This design was run with a modified .lib file in place of the original IHP SG13G2 PDK's. Gate delays, capacitances and power were changed (see the excerpt below), so these are not the results of the original IHP SG13G2. The PDK's .lef, .gds and wire RC files are unchanged.

**config.mk**
```make
export PLATFORM = ihp-sg13g2
export DESIGN_NAME = fetch_stage_ifid
export DESIGN_NICKNAME = d
export VERILOG_FILES = /design/src/rtl/fetch_stage_ifid.sv
export SDC_FILE = /design/constraint.sdc
export NUM_CORES = 1
export LEC_CHECK = 0
export BUFFER_PORTS_ARGS = -buffer_cell sg13g2_buf_2
export CORE_ASPECT_RATIO = 1.4
export CORE_UTILIZATION = 57
export CTS_CLUSTER_DIAMETER = 150
export DETAILED_ROUTE_END_ITERATION = 6
export GPL_ROUTABILITY_DRIVEN = 0
export LIB_FILES = /design/modified/sg13g2_stdcell_typ_1p20V_25C.lib
export PLACE_DENSITY = 0.82
export SKIP_CTS_REPAIR_TIMING = 1
export SLEW_MARGIN = 15
export SYNTH_ARGS = -nofsm -noshare
export SYNTH_HDL_FRONTEND = slang
export SYNTH_SLANG_ARGS = --single-unit
```
**constraint.sdc**
```tcl
create_clock -name clk -period 1.5 [get_ports clk]
set_input_delay 0.3 -clock clk [delete_from_list [all_inputs] [get_ports clk]]
set_output_delay 0.3 -clock clk [all_outputs]
set_load 0.02 [all_outputs]
```
**src/rtl/fetch_stage_ifid.sv**
```systemverilog
// fetch_stage_ifid: PC, ready-handshake instruction fetch and IF/ID register.
// A word fetched during an ID stall waits in a one-entry buffer (HOLD state).
module fetch_stage_ifid #(
    parameter int ADDR_WIDTH = 32,
    parameter logic [ADDR_WIDTH-1:0] RESET_PC = '0
) (
    input  logic                  clk,
    input  logic                  reset,
    output logic                  imem_req,
    output logic [ADDR_WIDTH-1:0] imem_addr,
    input  logic                  imem_ready,
    input  logic [31:0]           imem_rdata,
    input  logic                  stall,
    input  logic                  branch_taken,
    input  logic [ADDR_WIDTH-1:0] branch_target,
    output logic                  if_id_valid,
    output logic [31:0]           if_id_instr,
    output logic [5:0]            if_id_op,
    output logic [5:0]            if_id_funct,
    output logic [ADDR_WIDTH-1:0] if_id_pc_plus4
);
    typedef enum logic [1:0] {FETCH, HOLD, DRAIN} state_t;

    state_t state, state_n;
    logic [ADDR_WIDTH-1:0] pc, pc_n, tgt, tgt_n, buf_pc4, buf_pc4_n, pc4, pc4_n, pc_inc, target;
    logic [31:0] buf_instr, buf_instr_n, instr, instr_n;
    logic valid, valid_n;

    assign pc_inc = pc + ADDR_WIDTH'(4);
    assign target = branch_target & ~ADDR_WIDTH'(3);

    assign imem_req = !reset && state != HOLD;
    assign imem_addr = pc;
    assign if_id_valid = valid;
    assign if_id_instr = instr;
    assign if_id_op = instr[31:26];
    assign if_id_funct = instr[5:0];
    assign if_id_pc_plus4 = pc4;

    always_comb begin
        state_n = state;
        pc_n = pc;
        tgt_n = tgt;
        buf_instr_n = buf_instr;
        buf_pc4_n = buf_pc4;
        valid_n = valid;
        instr_n = instr;
        pc4_n = pc4;
        if (branch_taken) begin
            valid_n = 1'b0;
            instr_n = '0;
            // An outstanding request must complete before the PC may move.
            if (state == HOLD || imem_ready) begin
                pc_n = target;
                state_n = FETCH;
            end else begin
                tgt_n = target;
                state_n = DRAIN;
            end
        end else begin
            case (state)
                FETCH: begin
                    if (imem_ready && !stall) begin
                        valid_n = 1'b1;
                        instr_n = imem_rdata;
                        pc4_n = pc_inc;
                        pc_n = pc_inc;
                    end else if (imem_ready) begin
                        buf_instr_n = imem_rdata;
                        buf_pc4_n = pc_inc;
                        pc_n = pc_inc;
                        state_n = HOLD;
                    end else if (!stall) begin
                        valid_n = 1'b0;
                        instr_n = '0;
                    end
                end
                HOLD: begin
                    if (!stall) begin
                        valid_n = 1'b1;
                        instr_n = buf_instr;
                        pc4_n = buf_pc4;
                        state_n = FETCH;
                    end
                end
                default: begin
                    if (imem_ready) begin
                        pc_n = tgt;
                        state_n = FETCH;
                    end
                end
            endcase
        end
    end

    always_ff @(posedge clk) begin
        if (reset) begin
            state <= FETCH;
            pc <= RESET_PC;
            tgt <= '0;
            buf_instr <= '0;
            buf_pc4 <= '0;
            valid <= 1'b0;
            instr <= '0;
            pc4 <= '0;
        end else begin
            state <= state_n;
            pc <= pc_n;
            tgt <= tgt_n;
            buf_instr <= buf_instr_n;
            buf_pc4 <= buf_pc4_n;
            valid <= valid_n;
            instr <= instr_n;
            pc4 <= pc4_n;
        end
    end
endmodule
```
**ihp-sg13g2_excerpts/config.mk**
```make
# Some lines of ihp-sg13g2/config.mk
# A value set with ?= is a default, which the design's own settings replace.
export DONT_USE_CELLS += \
sg13g2_lgcp_1 \
sg13g2_sighold \
sg13g2_slgcp_1 \
sg13g2_dfrbp_2
export MIN_ROUTING_LAYER    ?= Metal2
export MAX_ROUTING_LAYER    ?= Metal5
```
**ihp-sg13g2_excerpts/tech.lef**
```lef
# Some lines of ihp-sg13g2/lef/sg13g2_tech.lef
LAYER Metal2
  TYPE ROUTING ;
  DIRECTION VERTICAL ;
  PITCH 0.48 ;
  WIDTH 0.20 ;
END Metal2
LAYER Metal3
  TYPE ROUTING ;
  DIRECTION HORIZONTAL ;
  PITCH 0.42 ;
  WIDTH 0.20 ;
END Metal3
LAYER Metal4
  TYPE ROUTING ;
  DIRECTION VERTICAL ;
  PITCH 0.48 ;
  WIDTH 0.20 ;
END Metal4
LAYER Metal5
  TYPE ROUTING ;
  DIRECTION HORIZONTAL ;
  PITCH 0.42 ;
  WIDTH 0.20 ;
END Metal5
# Some lines of ihp-sg13g2/lef/sg13g2_stdcell.lef
SITE CoreSite
  CLASS CORE ;
  SIZE 0.48 BY 3.78 ;
END CoreSite
```
**ihp-sg13g2_excerpts/setRC.tcl**
```tcl
# Some lines of ihp-sg13g2/setRC.tcl
# kohm/um and pF/um, for estimates until the routed wires are extracted.
set_layer_rc -layer Metal2 -resistance 2.53519E-03 -capacitance 1.69121E-04
set_layer_rc -layer Metal3 -resistance 1.54329E-03 -capacitance 1.82832E-04
set_layer_rc -layer Metal4 -resistance 6.31424E-04 -capacitance 1.66454E-04
set_layer_rc -layer Metal5 -resistance 6.84051E-04 -capacitance 8.57431E-05
set_wire_rc -signal -resistance 2.07259E-03 -capacitance 1.73072E-04
set_wire_rc -clock -resistance 2.48603E-03 -capacitance 1.44812E-04
```
**ihp-sg13g2_excerpts/modified/cells.lib**
```liberty
/* Modified .lib (not the original IHP SG13G2 values) */
/* Excerpt of the modified library that the flow read. It holds, for a selection of cell families,
   the type with the most total area after synthesis. It also covers part of the worst setup path
   after layout. Some of that path's arcs have their delay table, with only the index points near
   the path's slews and loads. Where several tables fit an arc's edges, the slowest sets its delay;
   tables that set no delay on this path are left out. Further tables are examples, with their first
   few index points only. Everything else is left out. */
/* /design/modified/sg13g2_stdcell_typ_1p20V_25C.lib (modified) */
library (sg13g2_stdcell_typ_1p20V_25C) {
  delay_model : table_lookup;
  capacitive_load_unit (1,pf);
  leakage_power_unit : "1pW";
  time_unit : "1ns";
  voltage_unit : "1V";
  input_threshold_pct_fall : 50;
  input_threshold_pct_rise : 50;
  nom_voltage : 1.2;
  output_threshold_pct_fall : 50;
  output_threshold_pct_rise : 50;
  slew_lower_threshold_pct_fall : 20;
  slew_lower_threshold_pct_rise : 20;
  slew_upper_threshold_pct_fall : 80;
  slew_upper_threshold_pct_rise : 80;
  power_lut_template (POWER_7x7ds1) {
    variable_1 : input_transition_time;
    variable_2 : total_output_net_capacitance;
  }
  lu_table_template (TIMING_DELAY_7x7ds1) {
    variable_1 : input_net_transition;
    variable_2 : total_output_net_capacitance;
  }
  power_lut_template (passive_POWER_7x1ds1) {
    variable_1 : input_transition_time;
  }
  cell (sg13g2_a21oi_1) {
    area : 9.072;
    cell_leakage_power : 290.772;
    pin (Y) {
      direction : "output";
      function : "!((A1*A2)+B1)";
      timing () {
        related_pin : "A1";
        timing_sense : negative_unate;
        timing_type : combinational;
        cell_rise (TIMING_DELAY_7x7ds1) {
          index_1 ("0.0186, 0.0966");
          index_2 ("0.001, 0.0234, 0.039");
          values ( \
            "0.0464411, 0.176916, 0.266049", \
            "0.0719213, 0.20905, 0.298603" \
          );
        }
      }
      internal_power () {
        related_pin : "B1";
        rise_power (POWER_7x7ds1) {
          index_1 ("0.0186, 0.0966");
          index_2 ("0.001, 0.0234");
          values ( \
            "0.00295441, 0.00354387", \
            "0.0028761, 0.00321601" \
          );
        }
      }
    }
    pin (A1) {
      direction : "input";
      capacitance : 0.00229058;
    }
    pin (A2) {
      direction : "input";
      capacitance : 0.00231761;
    }
    pin (B1) {
      direction : "input";
      capacitance : 0.0021875;
    }
  }
  cell (sg13g2_and3_1) {
    area : 12.7008;
    cell_leakage_power : 325.59;
    pin (X) {
      direction : "output";
      function : "(A*B*C)";
      timing () {
        related_pin : "A";
        timing_sense : positive_unate;
        timing_type : combinational;
        cell_rise (TIMING_DELAY_7x7ds1) {
          index_1 ("0.0186, 0.0966, 0.174");
          index_2 ("0.001, 0.0234, 0.039");
          values ( \
            "0.0881024, 0.162198, 0.205282", \
            "0.119266, 0.193862, 0.237228", \
            "0.141952, 0.218052, 0.261439" \
          );
        }
      }
    }
    pin (A) {
      direction : "input";
      capacitance : 0.00243429;
    }
    pin (B) {
      direction : "input";
      capacitance : 0.00241383;
    }
    pin (C) {
      direction : "input";
      capacitance : 0.00242158;
    }
  }
  cell (sg13g2_buf_1) {
    area : 7.2576;
    cell_leakage_power : 225.047;
    pin (X) {
      direction : "output";
      function : "A";
    }
    pin (A) {
      direction : "input";
      capacitance : 0.00160701;
    }
  }
  cell (sg13g2_buf_2) {
    area : 9.072;
    pin (X) {
      direction : "output";
      function : "A";
      timing () {
        related_pin : "A";
        timing_sense : positive_unate;
        timing_type : combinational;
        cell_rise (TIMING_DELAY_7x7ds1) {
          index_1 ("0.0966, 0.174, 0.3294");
          index_2 ("0.001, 0.0468");
          values ( \
            "0.0720015, 0.126837", \
            "0.0906544, 0.14663", \
            "0.11765, 0.176882" \
          );
        }
      }
    }
    pin (A) {
      direction : "input";
      capacitance : 0.00185967;
    }
  }
  cell (sg13g2_dfrbpq_1) {
    area : 48.9888;
    cell_leakage_power : 653.46;
    pin (Q) {
      direction : "output";
      function : "IQ";
      timing () {
        related_pin : "CLK";
        timing_sense : non_unate;
        timing_type : rising_edge;
        cell_rise (TIMING_DELAY_7x7ds1) {
          index_1 ("0.0186, 0.0966");
          index_2 ("0.001, 0.0234, 0.039");
          values ( \
            "0.153186, 0.217125, 0.259575", \
            "0.190005, 0.254508, 0.297071" \
          );
        }
      }
    }
    pin (CLK) {
      direction : "input";
      capacitance : 0.00213265;
      internal_power () {
        rise_power (passive_POWER_7x1ds1) {
          index_1 ("0.0186, 0.0966, 0.174");
          values ( \
            "0.013698, 0.013219, 0.0132518" \
          );
        }
      }
    }
    pin (D) {
      direction : "input";
      capacitance : 0.00109311;
    }
    pin (RESET_B) {
      direction : "input";
      capacitance : 0.00391673;
    }
    ff (IQ,IQN) {
      clear : "RESET_B'";
      clocked_on : "CLK";
      next_state : "D";
    }
  }
  cell (sg13g2_inv_1) {
    area : 5.4432;
    cell_leakage_power : 137.977;
    pin (Y) {
      direction : "output";
      function : "!(A)";
      timing () {
        related_pin : "A";
        timing_sense : negative_unate;
        timing_type : combinational;
        cell_rise (TIMING_DELAY_7x7ds1) {
          index_1 ("0.0186, 0.0966");
          index_2 ("0.001, 0.0234");
          values ( \
            "0.0234438, 0.0967825", \
            "0.0454101, 0.145212" \
          );
        }
      }
    }
    pin (A) {
      direction : "input";
      capacitance : 0.00203589;
    }
  }
  cell (sg13g2_mux2_1) {
    area : 18.144;
    cell_leakage_power : 320.241;
    pin (X) {
      direction : "output";
      function : "(!S*A0)+(S*A1)";
      timing () {
        related_pin : "A0";
        timing_sense : positive_unate;
        timing_type : combinational;
        cell_rise (TIMING_DELAY_7x7ds1) {
          index_1 ("0.0186, 0.0966, 0.174");
          index_2 ("0.001, 0.0234");
          values ( \
            "0.0614324, 0.116346", \
            "0.0890472, 0.144219", \
            "0.107839, 0.163705" \
          );
        }
      }
    }
    pin (A0) {
      direction : "input";
      capacitance : 0.00278055;
    }
    pin (A1) {
      direction : "input";
      capacitance : 0.00288461;
    }
    pin (S) {
      direction : "input";
      capacitance : 0.00505031;
    }
  }
  cell (sg13g2_nand2_1) {
    area : 7.2576;
    cell_leakage_power : 138.118;
    pin (Y) {
      direction : "output";
      function : "!(A*B)";
      internal_power () {
        related_pin : "B";
        rise_power (POWER_7x7ds1) {
          index_1 ("0.0186, 0.0966");
          index_2 ("0.001, 0.0234, 0.039");
          values ( \
            "0.00335676, 0.00361065, 0.00356818", \
            "0.00309425, 0.0033764, 0.00338534" \
          );
        }
      }
    }
    pin (A) {
      direction : "input";
      capacitance : 0.00259734;
    }
    pin (B) {
      direction : "input";
      capacitance : 0.00268031;
    }
  }
  cell (sg13g2_nand3_1) {
    area : 9.072;
    pin (Y) {
      direction : "output";
      function : "!(A*B*C)";
      timing () {
        related_pin : "B";
        timing_sense : negative_unate;
        timing_type : combinational;
        cell_fall (TIMING_DELAY_7x7ds1) {
          index_1 ("0.0186, 0.0966");
          index_2 ("0.001, 0.0234, 0.039");
          values ( \
            "0.0682429, 0.241463, 0.360504", \
            "0.101505, 0.285523, 0.405165" \
          );
        }
      }
    }
    pin (A) {
      direction : "input";
      capacitance : 0.00259179;
    }
    pin (B) {
      direction : "input";
      capacitance : 0.00270854;
    }
    pin (C) {
      direction : "input";
      capacitance : 0.00268125;
    }
  }
  cell (sg13g2_nor2_1) {
    area : 7.2576;
    cell_leakage_power : 101.167;
    pin (Y) {
      direction : "output";
      function : "!(A+B)";
    }
    pin (A) {
      direction : "input";
      capacitance : 0.00328393;
    }
    pin (B) {
      direction : "input";
      capacitance : 0.00315258;
    }
  }
  cell (sg13g2_nor4_2) {
    area : 21.7728;
    pin (Y) {
      direction : "output";
      function : "!(A+B+C+D)";
      timing () {
        related_pin : "C";
        timing_sense : negative_unate;
        timing_type : combinational;
        cell_rise (TIMING_DELAY_7x7ds1) {
          index_1 ("0.174, 0.3294");
          index_2 ("0.001, 0.0468");
          values ( \
            "0.106175, 0.337703", \
            "0.124665, 0.377566" \
          );
        }
      }
    }
    pin (A) {
      direction : "input";
      capacitance : 0.00621959;
    }
    pin (B) {
      direction : "input";
      capacitance : 0.00617453;
    }
    pin (C) {
      direction : "input";
      capacitance : 0.00612582;
    }
    pin (D) {
      direction : "input";
      capacitance : 0.00597669;
    }
  }
  cell (sg13g2_o21ai_1) {
    area : 9.072;
    cell_leakage_power : 309.002;
    pin (Y) {
      direction : "output";
      function : "!((A1+A2)*B1)";
      timing () {
        related_pin : "A1";
        timing_sense : negative_unate;
        timing_type : combinational;
        cell_rise (TIMING_DELAY_7x7ds1) {
          index_1 ("0.0966, 0.174");
          index_2 ("0.001, 0.0234");
          values ( \
            "0.136348, 0.366126", \
            "0.162854, 0.405784" \
          );
        }
      }
    }
    pin (A1) {
      direction : "input";
      capacitance : 0.00333783;
    }
    pin (A2) {
      direction : "input";
      capacitance : 0.00330719;
    }
    pin (B1) {
      direction : "input";
      capacitance : 0.00317753;
    }
  }
  cell (sg13g2_or3_1) {
    area : 12.7008;
    cell_leakage_power : 190.2;
    pin (X) {
      direction : "output";
      function : "(A+B+C)";
      timing () {
        related_pin : "A";
        timing_sense : positive_unate;
        timing_type : combinational;
        cell_rise (TIMING_DELAY_7x7ds1) {
          index_1 ("0.0186, 0.0966, 0.174");
          index_2 ("0.001, 0.0234");
          values ( \
            "0.0542274, 0.111045", \
            "0.0885713, 0.145721", \
            "0.111921, 0.169987" \
          );
        }
      }
    }
    pin (A) {
      direction : "input";
      capacitance : 0.00277583;
    }
    pin (B) {
      direction : "input";
      capacitance : 0.00270456;
    }
    pin (C) {
      direction : "input";
      capacitance : 0.0025713;
    }
  }
  cell (sg13g2_tiehi) {
    area : 7.2576;
    cell_leakage_power : 119.616;
    pin (L_HI) {
      direction : "output";
      function : "1";
    }
  }
  cell (sg13g2_xnor2_1) {
    area : 14.5152;
    cell_leakage_power : 447.964;
    pin (Y) {
      direction : "output";
      function : "!(A^B)";
    }
    pin (A) {
      direction : "input";
      capacitance : 0.00477852;
    }
    pin (B) {
      direction : "input";
      capacitance : 0.00432506;
    }
  }
  cell (sg13g2_xor2_1) {
    area : 14.5152;
    pin (X) {
      direction : "output";
      function : "(A^B)";
      timing () {
        related_pin : "B";
        timing_sense : positive_unate;
        timing_type : combinational;
        when : "!A";
        cell_fall (TIMING_DELAY_7x7ds1) {
          index_1 ("0.0966, 0.174");
          index_2 ("0.001, 0.0234, 0.039");
          values ( \
            "0.13237, 0.20595, 0.247831", \
            "0.157451, 0.232882, 0.275265" \
          );
        }
      }
    }
    pin (A) {
      direction : "input";
      capacitance : 0.00488348;
    }
    pin (B) {
      direction : "input";
      capacitance : 0.00436527;
    }
  }
}
```
(results with the modified .lib)
Use of the excerpt's cells after synthesis
- cells by type (library cell ; count ; area (um2)):
    dfrbpq_1 ; 187 ; 9160.9
    nand2_1 ; 184 ; 1335.4
    a21oi_1 ; 141 ; 1279.2
    buf_1 ; 129 ; 936.2
    o21ai_1 ; 89 ; 807.4
    nor2_1 ; 91 ; 660.4
    nand3_1 ; 44 ; 399.2
    xnor2_1 ; 13 ; 188.7
    mux2_1 ; 9 ; 163.3
    and3_1 ; 12 ; 152.4
    xor2_1 ; 8 ; 116.1
    inv_1 ; 21 ; 114.3
    buf_2 ; 10 ; 90.7
    or3_1 ; 4 ; 50.8
    nor4_2 ; 2 ; 43.5
    tiehi ; 1 ; 7.3
    other types (17) ; 219 ; 2463.9
    all cells ; 1164 ; 17969.7

Cell delays on the worst setup path of the routed design
With extracted wires. A load is pins plus wire; the timer also models wire resistance, so a delay can differ from the table's value at that load.
- path type: flip-flop to flip-flop
- clock arrival at the launching flip-flop: 0.2400 ns
- arc by arc (library cell ; arc ; transitions ; wire delay to the input (ns) ; input transition (ns) ; fanout ; load capacitance (pF) ; cell delay (ns) ; arrival at the output (ns)):
    dfrbpq_1 ; CLK to Q ; rise to rise ; 0.0000 ; 0.0191 ; 5 ; 0.0183 ; 0.2026 ; 0.4426
    nand4_1 ; B to Y ; rise to fall ; 0.0002 ; 0.0802 ; 2 ; 0.0117 ; 0.2294 ; 0.6721
    nor4_2 ; C to Y ; fall to rise ; 0.0000 ; 0.2150 ; 2 ; 0.0188 ; 0.2029 ; 0.8750
    buf_2 ; A to X ; rise to rise ; 0.0004 ; 0.1807 ; 8 ; 0.0350 ; 0.1332 ; 1.0087
    nand3_1 ; B to Y ; rise to fall ; 0.0001 ; 0.0642 ; 1 ; 0.0110 ; 0.1675 ; 1.1763
    xor2_1 ; B to X ; fall to fall ; 0.0002 ; 0.1462 ; 2 ; 0.0118 ; 0.1844 ; 1.3608
    o21ai_1 ; A1 to Y ; fall to rise ; 0.0002 ; 0.1217 ; 1 ; 0.0031 ; 0.1672 ; 1.5282
- data arrival time: 1.5282 ns
- required time: 1.6017 ns
- path slack: 0.0735 ns

(results with the modified .lib)
==> metrics.log <==
INFO  metric outcome = finished with violations
INFO  metric failed_checks = max-fanout violations
INFO  metric grt_setup_unrepaired = false
INFO  metric timing.max_cap.violations = 0
INFO  metric timing.reg2reg.setup_slack = 0.07 ns
INFO  metric antenna_violating_nets_post_route = 0
INFO  metric cp.buffers_inverters = 1
INFO  metric slew_headroom = 89.2%
INFO  metric routed_wire_length_per_instance = 24.0 um
INFO  metric yosys_warnings = 1
INFO  metric clock_sinks = 187
INFO  metric p_clk_share = 31.4%
INFO  metric finalInstanceArea = 22700 um2
INFO  metric slew_viol_final = 0
INFO  metric hpwlAfterDp = 31000 um
INFO  metric power.density = 634 nW/um2
INFO  metric whs = 0.218 ns
INFO  metric pre_cts_ws = 0.0842 ns
INFO  metric synthesis.area = 18000 um2
INFO  metric leading_cell_types_by_total_area_after_synthesis = sg13g2_dfrbpq_1, sg13g2_nand2_1, sg13g2_a21oi_1
INFO  metric port_buffers = 172
INFO  metric tightest_slew = 0.271 ns
INFO  metric cell_total_after_placement = 1560
INFO  metric grt_antenna_before_repair = 0
INFO  metric synth.most_common_cell = sg13g2_dfrbpq_1
INFO  metric via_count_of_the_first_global_routing_pass = 9218
INFO  metric taps = 0
INFO  metric clock_latency = 0.24 ns
INFO  metric finalCoreUtilization = 73.0%
INFO  metric comb_power_share = 7.4%
INFO  metric internal_power = 12.4 mW
INFO  metric gr-max-usage-layer = Metal2
INFO  metric setup_ws = 0.0735 ns
INFO  metric period_share = 95.1%
INFO  metric drtIter0Drc = 719
INFO  metric cp_data_required_time = 1.60 ns
INFO  metric vdd.ir_drop.worst = 9980 uV
INFO  metric dieWidth = 185 um
INFO  metric clk_path_buf_depth = 3
INFO  metric drt_drc = 0
INFO  metric end_kind = flop
INFO  metric crit_path_cell_trace = nand4_1 > nor4_2 > buf_2 > nand3_1 > xor2_1 > o21ai_1
INFO  metric detail_route.vias_per_cell = 5.80
INFO  metric synth_flop_cell = sg13g2_dfrbpq_1
INFO  metric fanout_violations = 1
INFO  metric clockRootBuffer = sg13g2_buf_8
INFO  metric synth-seq-cells = 187
INFO  metric p_switching = 1.98 mW
INFO  metric maximum_cell_stage_delay_along_the_critical_path = 0.23 ns
INFO  metric min_period = 1.43 ns
INFO  metric metal2_usage = 28.8%
INFO  metric grt_start_max_net_pins = 17
INFO  metric die_h = 245 um
INFO  metric timing.clock.skew = 0.00471 ns
INFO  metric layoutNonFillerInstCount = 1622
INFO  metric synth_top_area_cell = sg13g2_dfrbpq_1
INFO  metric routed-via-count = 9402
INFO  metric final_hold_viol_count = 0
INFO  metric cts.htree.levels = 5
INFO  metric timing.critical_path.from_type = flop
INFO  metric rows = 55
INFO  metric worst_path_dominant_cell_family = simple AND/OR/NAND/NOR gates
INFO  metric clock.fmax = 0.701 GHz
INFO  metric synth_top_area_share = 51.0%
INFO  metric cts_buffers = 49
INFO  metric worst_hold_path_type = in2reg
INFO  metric core_area = 31100 um2
INFO  metric grt_metal4_usage = 0.592%
INFO  metric initial_core_util = 57.7%
INFO  metric worstPathMaxFanout = 8
INFO  metric leakagePower = 1270 nW
INFO  metric die-area = 45400 um2
INFO  metric worstSetupPathType = reg2reg
INFO  metric cell_with_the_biggest_individual_delay_on_the_critical_path = sg13g2_nand4_1
INFO  metric syn_inst = 1164
INFO  metric power_switching_share = 13.7%
INFO  metric timing.critical_path.arrival = 1.53 ns
INFO  metric final-setup-viol-count = 0
INFO  metric areaGrowthSynthToFinish = 26.5%
INFO  metric dr.pass1.iters = 5
INFO  metric cts_tree = done
INFO  metric syn_area_per_cell = 15.4 um2
INFO  metric post_synth_most_frequent_cells = sg13g2_dfrbpq_1, sg13g2_nand2_1, sg13g2_a21oi_1
INFO  metric detail_route.wirelength = 38900 um
INFO  metric globalRouteOverflowTotal = 0
INFO  metric dpl_cell_area = 21100 um2
INFO  metric share_of_total_power_in_sequential_cells = 61.2%
INFO  metric cts.clk_slew.worst_paths = 0.02 ns
INFO  metric nNetsFinal = 1688
INFO  metric grtUsagemetal3 = 16.8%
INFO  metric synthDistinctLibCells = 33
INFO  metric fin_tns_setup = 0 ns
INFO  metric design.portCount = 179
INFO  metric num-fill-cells = 1457
INFO  metric final_layout_size_suffix_gt1_share = 15.3%
INFO  metric globalRouteTotalUtil = 11.3%
INFO  metric synth_seq_area_share = 51.0%
INFO  metric overall_power = 14.4 mW
INFO  metric grt_pass1_wl = 60700 um
INFO  metric antenna_cells_inserted = 0
-- placed cells by master (no fill, tap or decap), types with 24 or more instances in the layout --
| cell type | instances |
|---|---|
| sg13g2_tiehi | 187 |
| sg13g2_a21oi_1 | 141 |
| sg13g2_buf_2 | 193 |
| sg13g2_inv_1 | 26 |
| sg13g2_buf_8 | 33 |
| sg13g2_dfrbpq_1 | 187 |
| sg13g2_o21ai_1 | 89 |
| sg13g2_a21o_1 | 24 |
| sg13g2_nand2_1 | 184 |
| sg13g2_buf_1 | 165 |
| sg13g2_nor3_1 | 68 |
| sg13g2_nor2_1 | 91 |
| sg13g2_a221oi_1 | 46 |
| sg13g2_nand3_1 | 44 |
-- cell type report --
type / count / area (um2) / share of cell area (%)
Sequential cell: 187 / 9160 / 40.3
Multi-Input combinational cell: 811 / 7600 / 33.4
Timing Repair Buffer: 358 / 2950 / 13.0
Clock buffer: 49 / 1500 / 6.61
Tie cell: 191 / 1390 / 6.10
Inverter: 21 / 114 / 0.503
Clock inverter: 5 / 27.2 / 0.120
-- flip-flops by register name, indices dropped and copies added, names as in the netlist --
register,flops
if_id_pc_plus4,30
tgt,30
if_id_instr,32
buf_pc4,30
state,2
buf_instr,32
if_id_valid,1
imem_addr,30
-- path summary, 6_finish.rpt --
path / cells after the start / end / startpoint
max: 6 / if_id_pc_plus4[24]$_SDFFE_PP0P_ / imem_addr[12]$_SDFFE_PP0P_
min: 2 / if_id_pc_plus4[28]$_SDFFE_PP0P_ / reset
max reg2reg: 6 / if_id_pc_plus4[24]$_SDFFE_PP0P_ / imem_addr[12]$_SDFFE_PP0P_
min reg2reg: 2 / buf_pc4[10]$_SDFFE_PP0P_ / buf_pc4[10]$_SDFFE_PP0P_
-- cells by family (layout without fill, tap and decap cells) --
kind of cell,Yosys count,count (layout),synth area share [%]
flops,187,187,51.0
buf+inv,164,433,6.72
simple gates,479,479,22.5
mux,9,9,0.909
xor+xnor,21,21,1.70
other cells,2,191,0.0808
compound gates,302,302,17.1
-- power groups by stage --
| stage | sequential [mW] | combinational [mW] | clock [mW] |
|---|---|---|---|
| final | 8.83 | 1.07 | 4.52 |
| after global routing | 8.84 | 1.19 | 4.77 |
| after CTS | 8.82 | 1.05 | 4.56 |
| after detailed placement | 8.87 | 1.04 | 0 |
| after global placement | 8.86 | 1.02 | 0 |
| after floorplan | 8.90 | 0.637 | 0 |
-- per-layer routing --
layer   wire (um)  vias to the layer above
Metal5          8                        -
Metal3      16600                      297
Metal4       1980                        4
Metal1          -                     4894
Metal2      20300                     4207
(Power assumes the default switching activity.)
